### src/rtl/mips_pkg.sv
// Shared EX-stage definitions: multiply sequencer state encoding, default
// operand width and the adder carry-out reconstruction helper.
package mips_pkg;

   localparam int MIPS_WIDTH = 32;

   localparam logic [2:0] IDLE   = 3'd0;
   localparam logic [2:0] ABS_A  = 3'd1;
   localparam logic [2:0] ABS_B  = 3'd2;
   localparam logic [2:0] MUL    = 3'd3;
   localparam logic [2:0] NEG_LO = 3'd4;
   localparam logic [2:0] NEG_HI = 3'd5;

   // The shared Adder has no carry output, so rebuild it from the MSBs of
   // its operands and sum; only the top bit is needed, keeping this width-free.
   function automatic logic add_cout(input logic a_msb, input logic b_msb,
                                     input logic sum_msb);
      return (a_msb & b_msb) | ((a_msb | b_msb) & ~sum_msb);
   endfunction

endpackage

### src/rtl/mult_seq.sv
// MULT/MULTU sequencer: radix-2 shift-add on an external adder, owning HI/LO
// and raising a hazard stall when MFHI/MFLO meets an in-flight multiply.
module mult_seq
   import mips_pkg::*;
#(
   parameter int WIDTH = MIPS_WIDTH
) (
   input  logic             clk,
   input  logic             rst_n,
   input  logic             start,
   input  logic             is_signed,
   input  logic [WIDTH-1:0] op_a,
   input  logic [WIDTH-1:0] op_b,
   input  logic             flush,
   input  logic             hilo_rd,
   output logic [WIDTH-1:0] add_a,
   output logic [WIDTH-1:0] add_b,
   input  logic [WIDTH-1:0] add_sum,
   output logic             busy,
   output logic             done,
   output logic             stall,
   output logic [WIDTH-1:0] hi,
   output logic [WIDTH-1:0] lo
);

   localparam int CNT_W = $clog2(WIDTH) + 1;
   localparam logic [CNT_W-1:0] CNT_LAST = CNT_W'(WIDTH - 1);
   localparam logic [WIDTH-1:0] ONE      = WIDTH'(1);

   logic [2:0]       state;
   logic [WIDTH-1:0] mcand;
   logic [WIDTH-1:0] acc;
   logic [WIDTH-1:0] mq;
   logic             neg;
   logic             sgn_a;
   logic             sgn_b;
   logic [CNT_W-1:0] cnt;
   logic             lz;
   logic             carry;

   // Handshake: start is a request taken only when IDLE and flush is low;
   // there is no ready, a request seen while busy is simply dropped.
   // done pulses for one cycle in the cycle hi/lo first show the new result.
   assign busy  = (state != IDLE);
   assign stall = hilo_rd & (busy | start);

   always_comb begin
      add_a = '0;
      add_b = '0;
      case (state)
         ABS_A: begin
            if (sgn_a) begin
               add_a = ~mcand;
               add_b = ONE;
            end else begin
               add_a = mcand;
            end
         end
         ABS_B: begin
            if (sgn_b) begin
               add_a = ~mq;
               add_b = ONE;
            end else begin
               add_a = mq;
            end
         end
         MUL: begin
            add_a = acc;
            add_b = mq[0] ? mcand : '0;
         end
         NEG_LO: begin
            if (neg) begin
               add_a = ~mq;
               add_b = ONE;
            end else begin
               add_a = mq;
            end
         end
         NEG_HI: begin
            // The low-half negation carries into the high half only when
            // the low half was zero.
            if (neg) begin
               add_a = ~acc;
               add_b = {{(WIDTH-1){1'b0}}, lz};
            end else begin
               add_a = acc;
            end
         end
         default: begin
            add_a = '0;
            add_b = '0;
         end
      endcase
      carry = add_cout(add_a[WIDTH-1], add_b[WIDTH-1], add_sum[WIDTH-1]);
   end

   always_ff @(posedge clk) begin
      if (!rst_n) begin
         state <= IDLE;
         mcand <= '0;
         acc   <= '0;
         mq    <= '0;
         neg   <= 1'b0;
         sgn_a <= 1'b0;
         sgn_b <= 1'b0;
         cnt   <= '0;
         lz    <= 1'b0;
         done  <= 1'b0;
         hi    <= '0;
         lo    <= '0;
      end else begin
         done <= 1'b0;
         if (flush) begin
            state <= IDLE;
         end else begin
            case (state)
               IDLE: begin
                  if (start) begin
                     state <= ABS_A;
                     mcand <= op_a;
                     mq    <= op_b;
                     acc   <= '0;
                     cnt   <= '0;
                     neg   <= is_signed & (op_a[WIDTH-1] ^ op_b[WIDTH-1]);
                     sgn_a <= is_signed & op_a[WIDTH-1];
                     sgn_b <= is_signed & op_b[WIDTH-1];
                  end
               end
               ABS_A: begin
                  if (sgn_a) mcand <= add_sum;
                  state <= ABS_B;
               end
               ABS_B: begin
                  if (sgn_b) mq <= add_sum;
                  state <= MUL;
               end
               MUL: begin
                  // {acc,mq} <= {carry, sum, mq} >> 1
                  acc <= {carry, add_sum[WIDTH-1:1]};
                  mq  <= {add_sum[0], mq[WIDTH-1:1]};
                  cnt <= cnt + 1'b1;
                  if (cnt == CNT_LAST) state <= NEG_LO;
               end
               NEG_LO: begin
                  lz <= (mq == '0);
                  if (neg) mq <= add_sum;
                  state <= NEG_HI;
               end
               NEG_HI: begin
                  if (neg) begin
                     acc <= add_sum;
                     hi  <= add_sum;
                  end else begin
                     hi  <= acc;
                  end
                  lo    <= mq;
                  done  <= 1'b1;
                  state <= IDLE;
               end
               default: state <= IDLE;
            endcase
         end
      end
   end

endmodule

### config.mk
export PLATFORM = ihp-sg13g2
export DESIGN_NAME = mult_seq
export DESIGN_NICKNAME = d
export VERILOG_FILES = /design/src/rtl/mips_pkg.sv /design/src/rtl/mult_seq.sv
export SDC_FILE = /design/constraint.sdc
export NUM_CORES = 1
export LEC_CHECK = 0
export ABC_CLOCK_PERIOD_IN_PS = 1600
export BUFFER_PORTS_ARGS = -buffer_cell sg13g2_buf_2
export CAP_MARGIN = 0
export CORE_MARGIN = 20
export CORE_UTILIZATION = 35
export CTS_BUF_LIST = sg13g2_buf_16
export DETAILED_ROUTE_END_ITERATION = 8
export GPL_TIMING_DRIVEN = 0
export HOLD_SLACK_MARGIN = 0.08
export PLACE_DENSITY = 0.61
export SYNTH_ARGS = -nofsm -noshare
export SYNTH_HDL_FRONTEND = slang
export SYNTH_SLANG_ARGS = --single-unit
export TNS_END_PERCENT = 30
### constraint.sdc
create_clock -name clk -period 1.6 [get_ports clk]
set_clock_uncertainty 0.1 [all_clocks]
set_input_delay 0.24 -clock clk [delete_from_list [all_inputs] [get_ports clk]]
set_output_delay 0.24 -clock clk [all_outputs]
set_load 0.005 [all_outputs]
### ihp-sg13g2_excerpts/config.mk
# Excerpt of ihp-sg13g2/config.mk
# A value set with ?= is a default, which the design's own settings replace.
export DONT_USE_CELLS += \
sg13g2_lgcp_1 \
sg13g2_sighold \
sg13g2_slgcp_1 \
sg13g2_dfrbp_2
export IO_PLACER_V ?= Metal2
export IO_PLACER_H ?= Metal3
export MIN_ROUTING_LAYER    ?= Metal2
export MAX_ROUTING_LAYER    ?= Metal5
### ihp-sg13g2_excerpts/tech.lef
# Excerpt of ihp-sg13g2/lef/sg13g2_tech.lef
LAYER Metal1
  TYPE ROUTING ;
  DIRECTION HORIZONTAL ;
  PITCH 0.42 ;
  WIDTH 0.16 ;
END Metal1
LAYER Metal2
  TYPE ROUTING ;
  DIRECTION VERTICAL ;
  PITCH 0.48 ;
  WIDTH 0.20 ;
END Metal2
LAYER Metal3
  TYPE ROUTING ;
  DIRECTION HORIZONTAL ;
  PITCH 0.42 ;
  WIDTH 0.20 ;
END Metal3
LAYER Metal4
  TYPE ROUTING ;
  DIRECTION VERTICAL ;
  PITCH 0.48 ;
  WIDTH 0.20 ;
END Metal4
LAYER Metal5
  TYPE ROUTING ;
  DIRECTION HORIZONTAL ;
  PITCH 0.42 ;
  WIDTH 0.20 ;
END Metal5
# Excerpt of ihp-sg13g2/lef/sg13g2_stdcell.lef
SITE CoreSite
  CLASS CORE ;
  SIZE 0.48 BY 3.78 ;
END CoreSite
### ihp-sg13g2_excerpts/setRC.tcl
# Excerpt of ihp-sg13g2/setRC.tcl
# Resistance in kohm and capacitance in pF, per um of wire. Final timing uses extracted values instead.
set_layer_rc -layer Metal2 -resistance 2.53519E-03 -capacitance 1.69121E-04
set_layer_rc -layer Metal3 -resistance 1.54329E-03 -capacitance 1.82832E-04
set_layer_rc -layer Metal4 -resistance 6.31424E-04 -capacitance 1.66454E-04
set_layer_rc -layer Metal5 -resistance 6.84051E-04 -capacitance 8.57431E-05
set_wire_rc -signal -resistance 2.07259E-03 -capacitance 1.73072E-04
set_wire_rc -clock -resistance 2.48603E-03 -capacitance 1.44812E-04
### ihp-sg13g2_excerpts/cells.lib
/* Excerpt of the cell library that the flow read, with its values unchanged. Cells: for some kinds
   of gate, the type with the most total area after synthesis of run 1. It also covers part of the
   worst setup path after layout of run 1. Some of that path's arcs have their delay table, in full.
   Further tables are examples, with their first few index points only. Other cells, attributes and
   tables are omitted. */
/* ihp-sg13g2/lib/sg13g2_stdcell_typ_1p20V_25C.lib */
library (sg13g2_stdcell_typ_1p20V_25C) {
  delay_model : table_lookup;
  capacitive_load_unit (1,pf);
  leakage_power_unit : "1pW";
  time_unit : "1ns";
  voltage_unit : "1V";
  nom_temperature : 25;
  nom_voltage : 1.2;
  operating_conditions (sg13g2_stdcell_typ_1p20V_25C) {
    process : 1;
    temperature : 25;
    voltage : 1.2;
  }
  power_lut_template (POWER_7x7ds1) {
    variable_1 : input_transition_time;
    variable_2 : total_output_net_capacitance;
  }
  lu_table_template (TIMING_DELAY_7x7ds1) {
    variable_1 : input_net_transition;
    variable_2 : total_output_net_capacitance;
  }
  power_lut_template (passive_POWER_7x1ds1) {
    variable_1 : input_transition_time;
  }
  cell (sg13g2_a21oi_1) {
    area : 9.072;
    cell_leakage_power : 114.477;
    pin (Y) {
      direction : "output";
      function : "!((A1*A2)+B1)";
      max_capacitance : 0.3;
    }
    pin (A1) {
      direction : "input";
      capacitance : 0.00301392;
      rise_capacitance : 0.00298592;
      fall_capacitance : 0.00304192;
    }
    pin (A2) {
      direction : "input";
      capacitance : 0.00304949;
      rise_capacitance : 0.00309582;
      fall_capacitance : 0.00300316;
    }
    pin (B1) {
      direction : "input";
      capacitance : 0.00287829;
      rise_capacitance : 0.0029488;
      fall_capacitance : 0.00280779;
    }
  }
  cell (sg13g2_buf_8) {
    area : 23.5872;
    pin (X) {
      direction : "output";
      function : "A";
      max_capacitance : 2.4;
      timing () {
        related_pin : "A";
        timing_sense : positive_unate;
        timing_type : combinational;
        cell_fall (TIMING_DELAY_7x7ds1) {
          index_1 ("0.0186, 0.0966, 0.174, 0.3294, 0.6408, 1.263, 2.5074");
          index_2 ("0.001, 0.1872, 0.312, 0.5184, 0.864, 1.44, 2.4");
          values ( \
            "0.0630408, 0.128584, 0.164302, 0.222447, 0.319423, 0.480942, 0.749679", \
            "0.100198, 0.166951, 0.202729, 0.260967, 0.357986, 0.519298, 0.787991", \
            "0.124937, 0.193854, 0.229647, 0.287936, 0.384826, 0.546217, 0.814808", \
            "0.160674, 0.234479, 0.270332, 0.328381, 0.425315, 0.58644, 0.855168", \
            "0.209615, 0.292884, 0.329405, 0.386781, 0.483137, 0.643491, 0.912004", \
            "0.270826, 0.368124, 0.405768, 0.465241, 0.5607, 0.720198, 0.98756", \
            "0.347584, 0.465706, 0.509064, 0.569767, 0.666411, 0.82741, 1.09411" \
          );
        }
      }
    }
    pin (A) {
      direction : "input";
      capacitance : 0.00856578;
      rise_capacitance : 0.00870885;
      fall_capacitance : 0.00842272;
    }
  }
  cell (sg13g2_dfrbpq_1) {
    area : 48.9888;
    cell_leakage_power : 510.516;
    pin (Q) {
      direction : "output";
      function : "IQ";
      max_capacitance : 0.3;
    }
    pin (CLK) {
      direction : "input";
      capacitance : 0.00276968;
      rise_capacitance : 0.00296935;
      fall_capacitance : 0.00253673;
      internal_power () {
        rise_power (passive_POWER_7x1ds1) {
          index_1 ("0.0186, 0.0966");
          values ( \
            "0.0110468, 0.0106605" \
          );
        }
      }
    }
    pin (D) {
      direction : "input";
      capacitance : 0.00141962;
      rise_capacitance : 0.00140953;
      fall_capacitance : 0.00142972;
    }
    pin (RESET_B) {
      direction : "input";
      capacitance : 0.00508666;
      rise_capacitance : 0.00509659;
      fall_capacitance : 0.00507838;
    }
    ff (IQ,IQN) {
      clear : "RESET_B'";
      clocked_on : "CLK";
      next_state : "D";
    }
  }
  cell (sg13g2_mux2_1) {
    area : 18.144;
    cell_leakage_power : 246.339;
    pin (X) {
      direction : "output";
      function : "(!S*A0)+(S*A1)";
      max_capacitance : 0.3;
    }
    pin (A0) {
      direction : "input";
      capacitance : 0.00278055;
      rise_capacitance : 0.00282301;
      fall_capacitance : 0.00273808;
    }
    pin (A1) {
      direction : "input";
      capacitance : 0.00288461;
      rise_capacitance : 0.0029269;
      fall_capacitance : 0.00284232;
    }
    pin (S) {
      direction : "input";
      capacitance : 0.00505031;
      rise_capacitance : 0.00509659;
      fall_capacitance : 0.00500403;
    }
  }
  cell (sg13g2_nand2_1) {
    area : 7.2576;
    cell_leakage_power : 81.2456;
    pin (Y) {
      direction : "output";
      function : "!(A*B)";
      max_capacitance : 0.3;
    }
    pin (A) {
      direction : "input";
      capacitance : 0.00288593;
      rise_capacitance : 0.00292764;
      fall_capacitance : 0.00284422;
    }
    pin (B) {
      direction : "input";
      capacitance : 0.00297812;
      rise_capacitance : 0.00309603;
      fall_capacitance : 0.0028602;
    }
  }
  cell (sg13g2_nor2_1) {
    area : 7.2576;
    cell_leakage_power : 82.9235;
    pin (Y) {
      direction : "output";
      function : "!(A+B)";
      max_capacitance : 0.3;
      timing () {
        related_pin : "A";
        timing_sense : negative_unate;
        timing_type : combinational;
        cell_rise (TIMING_DELAY_7x7ds1) {
          index_1 ("0.0186, 0.0966, 0.174, 0.3294, 0.6408, 1.263, 2.5074");
          index_2 ("0.001, 0.0234, 0.039, 0.0648, 0.108, 0.18, 0.3");
          values ( \
            "0.0419479, 0.172917, 0.262696, 0.410879, 0.65908, 1.07259, 1.76256", \
            "0.0656106, 0.20404, 0.294121, 0.442904, 0.691418, 1.10509, 1.79543", \
            "0.078468, 0.231196, 0.322426, 0.471306, 0.720053, 1.13415, 1.82326", \
            "0.0942048, 0.278964, 0.376611, 0.528871, 0.778382, 1.19248, 1.88214", \
            "0.113173, 0.354733, 0.468592, 0.635964, 0.89528, 1.31255, 2.0027", \
            "0.138483, 0.462657, 0.607311, 0.806095, 1.09842, 1.54006, 2.23976", \
            "0.171975, 0.607649, 0.801928, 1.06065, 1.41535, 1.92632, 2.68189" \
          );
        }
      }
      internal_power () {
        related_pin : "B";
        rise_power (POWER_7x7ds1) {
          index_1 ("0.0186, 0.0966");
          index_2 ("0.001, 0.0234, 0.039");
          values ( \
            "0.00214703, 0.00254861, 0.00255102", \
            "0.00206685, 0.00230515, 0.00233929" \
          );
        }
      }
    }
    pin (A) {
      direction : "input";
      capacitance : 0.00304068;
      rise_capacitance : 0.00301218;
      fall_capacitance : 0.00306918;
    }
    pin (B) {
      direction : "input";
      capacitance : 0.00291906;
      rise_capacitance : 0.00299277;
      fall_capacitance : 0.00284534;
    }
  }
}
# Word level (Yosys, flattened, before mapping)
# Cells that the tools add are included.
# W data, S select, Z words.
# word_totals
input_bits	102
elab_cells	83
out_inout_bits	131
regBits	174
# op_classes
n_eq_ne	11
bitwise	16
reduce_logical	16
mux	27
n_addsub	1
# op_table
operator	count
$mux W32	12
$pmux W32 S5	2
$pmux W32 S4	1
$not A32 Y32	3
$pmux W32 S3	1
$pmux W32 S2	1
$logic_not A32 Y1	1
$pmux W3 S5	1
$pmux W6 S2	1
$ne A2 B2 Y1 const B	5
$reduce_and A3 Y1	3
$add A6 B1 Y6 const B	1
$and A1 B1 Y1	6
$eq A3 B2 Y1 const B	2
$eq A3 B3 Y1 const B	2
$eq A6 B5 Y1 const B	1
$mux W3	2
$mux W6	1
$reduce_and A2 Y1	3
$reduce_bool A3 Y1	2
$mux W1	5
$reduce_and A5 Y1	1
$reduce_and A4 Y1	1
$reduce_bool A2 Y1	2
7 further kinds	11

# Depth between registers and ports, before layout
# Gate-level depths: netlist of run 1.
# logic_depth
word_depth	7
mapped_depth	9
depth_no_buf	5

# Least setup slack after synthesis of run 1
# No wires, ideal clock.
# synth_timing
kind	reg2out
startpoint	register state[1]
endpoint	output add_b[10]
required_ps	1260
n_path_buf	5
path_slack_ps	230
path_stages_with_launch	10
arrival_time_ps	1030
cell_sequence	dfrbpq_1 > buf_16 > nor2b_2 > buf_8 > and2_2 > buf_8 > and2_1 > buf_8 > buf_8 > and2_1
# synth_between
elab_chain_len	2
elab_cells_between_ends	6
cone_classes	5 x eq/ne; 1 x mux
# synth_lines
item	line_no	source
start, declared	mult_seq.sv:30	logic [2:0] state;
start signal, assigned	mult_seq.sv:99	state <= IDLE;
start signal, assigned	mult_seq.sv:114	state <= IDLE;
start signal, assigned	mult_seq.sv:119	state <= ABS_A;
$eq A3 B3 Y1, or another cell as far along	mult_seq.sv:50	case (state)
$pmux W32 S5 *	mult_seq.sv:50	
end, declared	mult_seq.sv:17	output logic [WIDTH-1:0] add_b,
# Every way passes the cells marked *; elsewhere a longest branch is shown, timed or not.

# Worst setup path after layout of run 1
# layout_timing
startpoint	register state[1]
endpoint	output add_a[1]
# layout_between
elab_chain_len	2
elab_cells_between_ends	6
cone_classes	5 x eq/ne; 1 x mux
# layout_lines
item	line_no	source
$eq A3 B3 Y1, or another cell as far along	mult_seq.sv:50	
$pmux W32 S5 *	mult_seq.sv:50	
end, declared	mult_seq.sv:16	output logic [WIDTH-1:0] add_a,
# Marks and branches as above.

# Use of the excerpt's cells after synthesis of run 1
# synth_cell_usage
lib_cell	count	area_um2
dfrbpq_1	174	8524.1
nor2_1	200	1451.5
mux2_1	61	1106.8
a21oi_1	113	1025.1
nand2_1	141	1023.3
buf_8	25	589.7
types not in the excerpt (32)	572	6503.2
total	1286	20223.7

# Slew, load and delay along the final worst setup path of run 1
# Loads are pin plus wire capacitance. Wire resistance can move a delay away from a plain table lookup.
# layout_launch
kind	reg2out
launch_clk_at_ns	0.2865
# layout_path_arcs
lib_cell	pins	edge_in_out	input_wire_delay_ns	in_slew_ns	load_pF	arc_delay_ns	t_out_ns
dfrbpq_2	CLK->Q	rise->fall	0.0000	0.0213	0.0295	0.2066	0.4931
buf_8	A->X	fall->fall	0.0005	0.0577	0.0175	0.0875	0.5811
nor2_1	A->Y	fall->rise	0.0002	0.0233	0.0216	0.1642	0.7454
nand2_2	B->Y	rise->fall	0.0002	0.1922	0.0153	0.1149	0.8605
a21oi_2	A1->Y	fall->rise	0.0002	0.0739	0.0298	0.1484	1.0091
buf_4	A->X	rise->rise	0.0008	0.1489	0.0397	0.1646	1.1745
buf_4	A->X	rise->rise	0.0005	0.0585	0.0596	0.1398	1.3149
a21oi_1	A2->Y	rise->fall	0.0010	0.0746	0.0072	0.0923	1.4082
nand2_2	B->Y	fall->rise	0.0001	0.0735	0.0142	0.0644	1.4726
buf_2	A->X	rise->rise	0.0004	0.0525	0.0079	0.0830	1.5561
# layout_path_end
arrival_time_ns	1.5562
required_ns	1.2600
path_slack_ns	-0.2962

==> results of run 1 <==
## routing by layer
metal | track usage (%) | routed length [µm] | vias to the layer above
Metal5 | 0.159 | 242 | -
Metal4 | 0.779 | 3580 | 27
Metal3 | 19.2 | 32600 | 421
Metal2 | 25.1 | 32500 | 5441
Metal1 | - | - | 5658
## through the flow
stage / utilization, % / power (mW) / cell area (µm²) / setup WS (ns)
2_1_floorplan: - / 6.83 / 21500 / 0.230
3_3_place_gp: 41.9 / 7.19 / 23500 / -0.229
3_5_place_dp: 43.3 / 7.25 / 24300 / -1.15
4_1_cts: 49.9 / 13.6 / 28100 / -0.390
5_1_grt: 51.6 / 14.0 / 29000 / -0.395
6_report: 51.6 / 13.7 / 29000 / -0.296
## worst reg2reg max path: stages, from the launching register on
cell	delay, ns
dfrbpq_1	0.18
buf_4	0.11
buf_4	0.15
and2_1	0.12
a21oi_1	0.04
or4_1	0.20
buf_4	0.11
buf_4	0.12
buf_4	0.11
buf_8	0.10
nor2b_1	0.08
nor3_1	0.11
## worst max-delay path by stage
stage	start	to	slack, ns
after floorplan	state[1]	add_b[10]	0.23
after global placement	state[1]	add_a[0]	-0.23
after detailed placement	state[2]	add_a[16]	-1.15
after CTS	state[2]	add_b[0]	-0.39
after global routing	state[1]	add_a[1]	-0.39
final	state[1]	add_a[1]	-0.30
## Yosys cell counts (all sizes together)
library cell  instances  area [µm²]
nor2                201        1460
dfrbpq              174        8520
buf                 156        1910
nand2               143        1050
nor3                128        1440
a21oi               117        1080
a221oi               63         914
mux2                 61        1110
a22oi                38         412
nor2b                37         347
and2                 36         328
xor2                 36         523
and4                 33         479
nor4                 11         120
nand3                 9        81.6
inv                   8        45.4
nand2b                8        88.9
o21ai                 7        63.5
a21o                  5        63.5
nand3b                4        50.8
xnor2                 4        58.1
nand4                 2        21.8
or2                   2        18.1
or3                   1        12.7
or4                   1        14.5
tiehi                 1        7.26
## power breakdown
part	switching, mW	internal [mW]
Sequential	0.0773	6.10
Clock	1.82	4.46
Combinational	0.668	0.523
Total	2.57	11.1
## area by class of cell
cell class | instances | area (µm²)
fill | 3174 | 27200
multi-input combinational | 947 | 10100
sequential | 174 | 8530
timing repair buffer | 389 | 4610
clock buffer | 49 | 2220
buffer | 150 | 2220
tie | 174 | 1260
clock inverter | 14 | 76.2
inverter | 8 | 45.4
## registers in the layout, summed over array words and instances, names as in the netlist
register and cells:
sgn_b 1, sgn_a 1, mq 32, done 1, lo 32, state 3, neg 1, lz 1
cnt 6, mcand 32, hi 32, acc 32
## timing repair
| action | in CTS | in global routing |
|---|---|---|
| gates cloned | 0 | 0 |
| resized for setup | 188 | 147 |
| hold buffers | 4 | 0 |
| endpoints found under the hold margin | 9 | 0 |
| setup endpoints to repair | 206 | 186 |
| setup buffers | 32 | 19 |
| pin swaps | 61 | 47 |
## cells by family (layout without fill, tap and decap cells)
family	count (synthesis)	in the layout	share of synthesized area, %
compound gates	230	230	12.5
simple gates	616	616	27.3
other cells	1	174	0.0359
buf+inv	164	610	9.66
flops	174	174	42.1
xor+xnor	40	40	2.87
mux	61	61	5.47
==> results.py, run 1 <==
metrics = {
    "sta": {
        "drv_fanout": 1,
        "rsz0062_at_grt": "true",
        "post-route-min-period_ns": 1.90,
        "max_slew_margin_pct": 85.8,
        "fin_ws_ns": -0.296,
        "whs_ns": 0.138,
        "period_share_pct": 119,
        "hold_violations": 0,
        "worst_slew_pin_slew_ns": 0.356,
        "fmax_mhz": 527,
        "setup_tns_ns": -16.08,
        "setup_violations": 90,
        "slew_viol_final": 0,
    },
    "final_layout": {
        "layout_commonest_cell": "buf_2",
        "diodes": 0,
        "nets": 1995,
        "layout_common_cells": "buf_2, tiehi, dfrbpq_1",
        "final_layout_size_suffix_gt1_share_pct": 33.2,
        "area_growth_pct": 43.6,
        "layoutNonFillerInstCount": 1905,
    },
    "floorplanning": {
        "std_cell_rows": 62,
        "fp.dieH_um": 280,
        "die_w_um": 280,
        "dieArea_um2": 78600,
        "io_pins": 233,
        "initial_core_util_pct": 36.0,
        "coreArea_um2": 56200,
        "nWellTaps": 0,
    },
    "cts": {
        "clock_path_buffers": 3,
        "numCtsBuffers": 49,
        "root_buffer": "buf_16",
        "clk_transition_reported_paths_ns": 0.02,
        "cts_max_level": 5,
        "cts_tree": "done",
        "clk_latency_ns": 0.29,
        "clkSinkCount": 174,
    },
    "detailed_routing": {
        "wire_per_inst_um": 36.2,
        "vias_per_cell": 6.06,
        "postRouteAntennaNets": 0,
        "vias": 11547,
        "wl_mm": 68.9,
        "drtIter0Drc": 934,
        "drt_drc_violations_left": 0,
        "first_pass_iters": 5,
    },
    "worst_hold_path": {
        "hold_path.class": "input pin to register",
        "whs_path_depth": 4,
        "holdCritStartpoint": "op_a[25]",
        "holdPathEnd": "mcand[25]",
    },
    "logic_synthesis": {
        "postSynthAreaPerCell_um2": 15.7,
        "seq_area_frac_synth_pct": 42.1,
        "synth-seq-cells": 174,
        "synth_warnings": 1,
        "synthDistinctLibCells": 38,
        "syn_area_um2": 20200,
        "synth_cells": 1286,
    },
    "run_status": {
        "status": "complete, but fails checks",
        "violations": "fanout limit, setup timing",
    },
    "setup_path": {
        "cp-end-kind": "output port",
        "cp_num_cells": 9,
        "startpoint_type": "register",
        "path_cells": "buf_8, nor2_1, nand2_2, a21oi_2, buf_4, buf_4, a21oi_1, nand2_2, buf_2",
        "r2r-end": "mcand[3]",
        "r2r_slack_ns": -0.07,
        "path_delay_family": "buffers and inverters",
        "rr_worst_depth": 11,
        "crit_fanout": 8,
        "cpMaxStageDelayCell": "dfrbpq_2",
        "slowest_delay_ns": 0.21,
        "rr_startpoint": "sgn_a",
        "worstPathRequired_ns": 1.26,
        "crit_buf_inv": 4,
        "crit_type": "register to output port",
        "worstPathArrival_ns": 1.56,
    },
    "grt": {
        "gr-total-overflow": 0,
        "track_usage_pct": 11.1,
        "grt_pass1_wl_mm": 95.7,
        "antenna_found_initial": 0,
        "grt_max_degree": 17,
        "grt_pass1_vias": 11623,
    },
    "power_and_ir_drop": {
        "p_leak_nw": 1950,
        "power_density_nw_per_um2": 470,
        "vdd_drop_max_mv": 10.3,
    },
    "placed_design": {
        "io_buffers": 228,
        "dp_cells": 1796,
        "gp_congestion": 0.556,
        "dp_hpwl_mm": 55.1,
    },
    "job": {
        "maxCapViolCount": 0,
    },
}
No activity file was read; power rests on OpenSTA's default activity.
==> run 2: changes to the inputs <==
--- a/config.mk
+++ b/config.mk
@@ -8,13 +8,15 @@
 export ABC_CLOCK_PERIOD_IN_PS = 1600
 export BUFFER_PORTS_ARGS = -buffer_cell sg13g2_buf_2
 export CAP_MARGIN = 0
+export CELL_PAD_IN_SITES_DETAIL_PLACEMENT = 1
+export CELL_PAD_IN_SITES_GLOBAL_PLACEMENT = 1
 export CORE_MARGIN = 20
 export CORE_UTILIZATION = 35
 export CTS_BUF_LIST = sg13g2_buf_16
 export DETAILED_ROUTE_END_ITERATION = 8
 export GPL_TIMING_DRIVEN = 0
 export HOLD_SLACK_MARGIN = 0.08
-export PLACE_DENSITY = 0.61
+export PLACE_DENSITY = 0.73
 export SYNTH_ARGS = -nofsm -noshare
 export SYNTH_HDL_FRONTEND = slang
 export SYNTH_SLANG_ARGS = --single-unit
==> run 2 against run 1 <==
Compared with the run above: the flow still finishes with violations (fanout limit, setup timing); register-to-register slack improved by 0.03 ns; fmax down 1.7%; sequential cell count is the same; design area is 2.3% higher; clock-buffer cell count stayed put; sequential power about the same; via count is 3.1% higher; non-clock buffer count is 1 higher; highest routed layer unchanged.
==> results.py, run 2 (same netlist as run 1, synthesis figures left out) <==
metrics = {
    "final_layout": {
        "fin_area_um2": 29700,
        "layout_common_cells": "buf_2, tiehi, dfrbpq_1",
        "diodes": 0,
        "layout_commonest_cell": "buf_2",
        "nets": 1996,
        "area_growth_pct": 47.0,
        "final_layout_size_suffix_gt1_share_pct": 33.6,
    },
    "placed_design": {
        "place_area_um2": 24300,
        "dp_hpwl_mm": 57.9,
        "io_buffers": 228,
        "gp_congestion": 0.554,
    },
    "setup_path": {
        "r2r_slack_ns": -0.04,
        "worstPathRequired_ns": 1.26,
        "startpoint_type": "register",
        "cpMaxStageDelayCell": "nand3_1",
        "rr_worst_depth": 11,
        "rr_startpoint": "state[2]",
        "slowest_delay_ns": 0.22,
        "crit_fanout": 5,
        "worstPathArrival_ns": 1.59,
        "crit_buf_inv": 6,
        "cp-end-kind": "output port",
        "path_cells": "buf_16, buf_1, nor2b_2, and2_2, buf_8, buf_16, and2_1, buf_8, a22oi_1, nand3_1, buf_2",
        "crit_type": "register to output port",
        "r2r-end": "mcand[9]",
        "path_delay_family": "buffers and inverters",
    },
    "cts": {
        "clkSinkCount": 174,
        "cts_max_level": 5,
        "root_buffer": "buf_16",
        "clk_latency_ns": 0.29,
        "clock_path_buffers": 3,
        "numCtsBuffers": 49,
        "cts_tree": "done",
        "clk_transition_reported_paths_ns": 0.02,
    },
    "detailed_routing": {
        "vias_per_cell": 6.25,
        "drt_drc_violations_left": 0,
        "vias": 11907,
        "wl_mm": 75.5,
        "postRouteAntennaNets": 0,
        "wire_per_inst_um": 39.6,
        "drtIter0Drc": 854,
        "first_pass_iters": 5,
    },
    "power_and_ir_drop": {
        "p_leak_nw": 1730,
        "finalPower_mw": 13.7,
        "power_density_nw_per_um2": 462,
        "vdd_drop_max_mv": 7.53,
    },
    "run_status": {
        "status": "complete, but fails checks",
        "violations": "fanout limit, setup timing",
    },
    "sta": {
        "worst_slew_pin_slew_ns": 0.377,
        "hold_violations": 0,
        "setup_violations": 73,
        "post-route-min-period_ns": 1.93,
        "max_slew_margin_pct": 85.0,
        "rsz0062_at_grt": "true",
        "fmax_mhz": 518,
        "slew_viol_final": 0,
        "period_share_pct": 121,
        "fin_ws_ns": -0.329,
        "drv_fanout": 1,
        "whs_ns": 0.137,
    },
    "floorplanning": {
        "coreArea_um2": 56200,
        "io_pins": 233,
        "nWellTaps": 0,
        "std_cell_rows": 62,
        "dieArea_um2": 78600,
        "initial_core_util_pct": 36.0,
        "fp.dieH_um": 280,
        "die_w_um": 280,
    },
    "grt": {
        "gr-total-overflow": 0,
        "grt_pass1_wl_mm": 103,
        "antenna_found_initial": 0,
        "grt_pass1_vias": 12060,
        "grt_max_degree": 17,
        "track_usage_pct": 12.0,
    },
    "worst_hold_path": {
        "holdCritStartpoint": "op_a[4]",
        "holdPathEnd": "mcand[4]",
        "hold_path.class": "input pin to register",
        "whs_path_depth": 4,
    },
    "job": {
        "maxCapViolCount": 0,
    },
}
[run 2: cell count changes in the layout (fill, tap and decap cells not counted), sizes merged]
cell  change
buf       +1
[run 2: metal layers]
metal | vias up | GRT usage, % | wire length (µm)
Metal5 | - | 0 | 129
Metal4 | 6 | 0.653 | 4630
Metal3 | 508 | 19.6 | 33500
Metal2 | 5733 | 28.6 | 37200
Metal1 | 5660 | - | -
[run 2: cell type report]
| type | count | area, µm² |
|---|---|---|
| Fill cell | 3755 | 26500 |
| Multi-Input combinational cell | 947 | 10100 |
| Sequential cell | 174 | 8530 |
| Timing Repair Buffer | 389 | 5040 |
| Buffer | 151 | 2420 |
| Clock buffer | 49 | 2220 |
| Tie cell | 174 | 1260 |
| Clock inverter | 14 | 76.2 |
| Inverter | 8 | 45.4 |
[run 2: report_power, final]
group	internal [mW]	total, mW	switching (mW)
sequential	6.10	6.18	0.0797
clock	4.46	6.30	1.83
combinational	0.535	1.24	0.704
total	11.1	13.7	2.62
[run 2: timing repair]
action,in CTS,in global routing
resized for setup,211,186
setup buffers,30,22
pin swaps,71,65
hold buffers,4,0
endpoints found under the hold margin,9,0
setup endpoints to repair,216,187
[run 2: stage by stage]
stage	utilization (%)	TNS, ns	worst slack [ns]	instances
2_1_floorplan	-	0	0.230	1459
3_3_place_gp	41.9	-6.24	-0.252	1687
3_5_place_dp	43.3	-95.18	-1.27	1796
4_1_cts	50.1	-23.83	-0.415	1891
5_1_grt	52.8	-26.55	-0.426	1906
6_report	52.8	-16.93	-0.329	1906
[run 2: how the worst max path moves through the flow]
stage,from,endpoint,slack (ns),cells after the start
global placement,state[1],add_a[15],-0.25,9
floorplan,state[1],add_b[10],0.23,9
global route,state[2],add_b[1],-0.43,12
detailed placement,state[2],add_b[0],-1.27,14
CTS,state[2],add_b[0],-0.42,13
finish,state[2],add_b[0],-0.33,11
[run 2: worst min-delay path, cell delays in order]
cell and delay [ns]:
buf_2 0.06, mux2_1 0.11, nor2_1 0.05, nor3_1 0.04
==> run 3: changes to the inputs <==
==> constraint.sdc (replaced) <==
create_clock -name clk -period 1.6 [get_ports clk]
set_clock_uncertainty 0.1 [all_clocks]
set_input_delay 0.24 -clock clk [delete_from_list [all_inputs] [get_ports clk]]
set_output_delay 0.24 -clock clk [all_outputs]
set_load 0.1 [all_outputs]
==> run 3 against run 2 <==
Compared with the run above: the flow still finishes with violations (fanout limit, setup timing); via count hardly changed; sequential share of layout area shrank 0.35 points; core utilization is 0.65 points higher; critical path depth did not move; design area grew 1.2%; cell count down 0.26%; non-clock buffer count down 5; die area did not move; worst setup slack worse by 0.031 ns; clock power rose by 0.6%; hold slack better by 0.0033 ns; clock-buffer cell count unchanged.
==> results.py, run 3 (same netlist as run 1, synthesis figures left out) <==
metrics = {
    "setup_path": {
        "worstPathArrival_ns": 1.62,
        "crit_fanout": 7,
        "startpoint_type": "register",
        "worstPathRequired_ns": 1.26,
        "cp-end-kind": "output port",
        "rr_startpoint": "state[1]",
        "crit_type": "register to output port",
        "crit_start": "state[1]",
    },
    "sta": {
        "post-route-min-period_ns": 1.96,
        "setup_violations": 77,
        "hold_violations": 0,
        "max_slew_margin_pct": 83.9,
        "fmax_mhz": 510,
        "whs_ns": 0.140,
        "fin_ws_ns": -0.361,
        "worst_slew_pin_slew_ns": 0.403,
        "slew_viol_final": 0,
        "rsz0062_at_grt": "true",
        "drv_fanout": 1,
        "period_share_pct": 123,
    },
    "worst_hold_path": {
        "holdCritStartpoint": "op_a[16]",
        "hold_path.class": "input pin to register",
    },
    "floorplanning": {
        "coreArea_um2": 56200,
        "initial_core_util_pct": 36.0,
        "std_cell_rows": 62,
        "dieArea_um2": 78600,
        "fp.dieH_um": 280,
        "nWellTaps": 0,
        "die_w_um": 280,
        "io_pins": 233,
    },
    "final_layout": {
        "layout_common_cells": "buf_2, tiehi, nor2_1",
        "fillCellCount": 3719,
        "area_growth_pct": 48.8,
        "diodes": 0,
        "final_layout_size_suffix_gt1_share_pct": 33.8,
        "layout_commonest_cell": "buf_2",
        "nets": 1991,
        "regArea_um2": 8530,
        "multi_input_area_um2": 10100,
    },
    "cts": {
        "root_buffer": "buf_16",
        "clkSinkCount": 174,
        "clk_latency_ns": 0.29,
        "cts_max_level": 5,
        "cts_tree": "done",
        "clock_path_buffers": 3,
        "numCtsBuffers": 49,
        "clk_transition_reported_paths_ns": 0.02,
    },
    "detailed_routing": {
        "drt_drc_violations_left": 0,
        "first_pass_iters": 5,
        "postRouteAntennaNets": 0,
        "vias_per_cell": 6.27,
        "wl_mm": 75.8,
        "vias": 11915,
        "drtIter0Drc": 846,
        "wire_per_inst_um": 39.9,
    },
    "grt": {
        "gr-total-overflow": 0,
        "track_usage_pct": 12.2,
        "grt_max_degree": 17,
        "grt_pass1_vias": 12096,
        "grt_pass1_wl_mm": 105,
        "antenna_found_initial": 0,
    },
    "placed_design": {
        "gp_congestion": 0.541,
        "dp_hpwl_mm": 57.9,
        "pre_cts_slack_ns": -1.37,
        "io_buffers": 228,
    },
    "power_and_ir_drop": {
        "internal_power_mw": 11.1,
        "p_sw_share_pct": 19.8,
        "netSwitchingPower_mw": 2.74,
        "finalPower_mw": 13.9,
        "vdd_drop_max_mv": 18.2,
        "p_seq_share_pct": 44.6,
        "p_leak_nw": 1730,
        "comb_power_share_pct": 9.8,
        "clockPowerShare_pct": 45.7,
        "power_density_nw_per_um2": 461,
    },
    "job": {
        "maxCapViolCount": 0,
    },
    "run_status": {
        "violations": "fanout limit, setup timing",
        "status": "complete, but fails checks",
    },
}
==> run 3: cell types whose count changed in the layout (fill, tap and decap cells not counted), sizes merged <==
| cell | delta |
|---|---|
| buf | -5 |
==> run 3: layer usage <==
| layer | vias to the layer above | track usage, % | share of wire, % | routed length (µm) |
|---|---|---|---|---|
| Metal1 | 5659 | - | - | - |
| Metal2 | 5730 | 29.9 | 50 | 38200 |
| Metal3 | 515 | 18.9 | 42 | 32200 |
| Metal4 | 11 | 1.38 | 6.9 | 5240 |
| Metal5 | - | 0 | 0.21 | 161 |
==> run 3: final timing paths <==
check / end / slack (ns) / cells past startpoint
max: add_a[31] / -0.36 / 11
min: mcand[16] / 0.14 / 4
max reg2reg: mcand[30] / -0.12 / 10
min reg2reg: lo[10] / 0.20 / 2
==> run 3: repair_timing <==
item / in CTS / in global routing
hold endpoints to repair: 7 / 0
pin swaps: 71 / 38
endpoints found under the setup margin: 186 / 190
gates resized for setup: 353 / 112
setup buffers: 28 / 17
hold buffers: 4 / 0
==> run 3: power groups by stage <==
stage	Clock [mW]	Sequential (mW)	Combinational, mW
2_1_floorplan	0	6.19	0.724
3_3_place_gp	0	6.21	1.06
3_5_place_dp	0	6.22	1.14
4_1_cts	6.32	6.18	1.29
5_1_grt	6.52	6.19	1.44
6_report	6.34	6.18	1.35
==> run 3: layout make-up <==
class	instances	share of cell area, %
repair buffers	384	18.6
multi-input cells	947	33.6
clock buffers	49	7.39
flip-flops and latches	174	28.3
inverters	8	0.151
plain buffers	151	7.46
clock inverters	14	0.253
tie cells	174	4.20
==> run 3: worst max-delay path, stage by stage, from the launching register on <==
cell	delay (ns)
dfrbpq_2	0.22
buf_1	0.09
nor2b_2	0.09
nor2b_2	0.19
buf_8	0.12
buf_16	0.08
buf_16	0.07
buf_16	0.07
buf_1	0.08
buf_8	0.07
a21o_2	0.14
buf_16	0.11
==> run 3: per-stage QoR <==
step,cells,setup TNS [ns],util (%),area (µm²)
global placement,1687,-12.81,42.0,23600
CTS,1888,-24.76,52.2,29400
finish,1901,-20.07,53.5,30100
global route,1901,-29.04,53.5,30100
detailed placement,1796,-97.25,43.4,24400
floorplan,1459,-1.14,-,21500
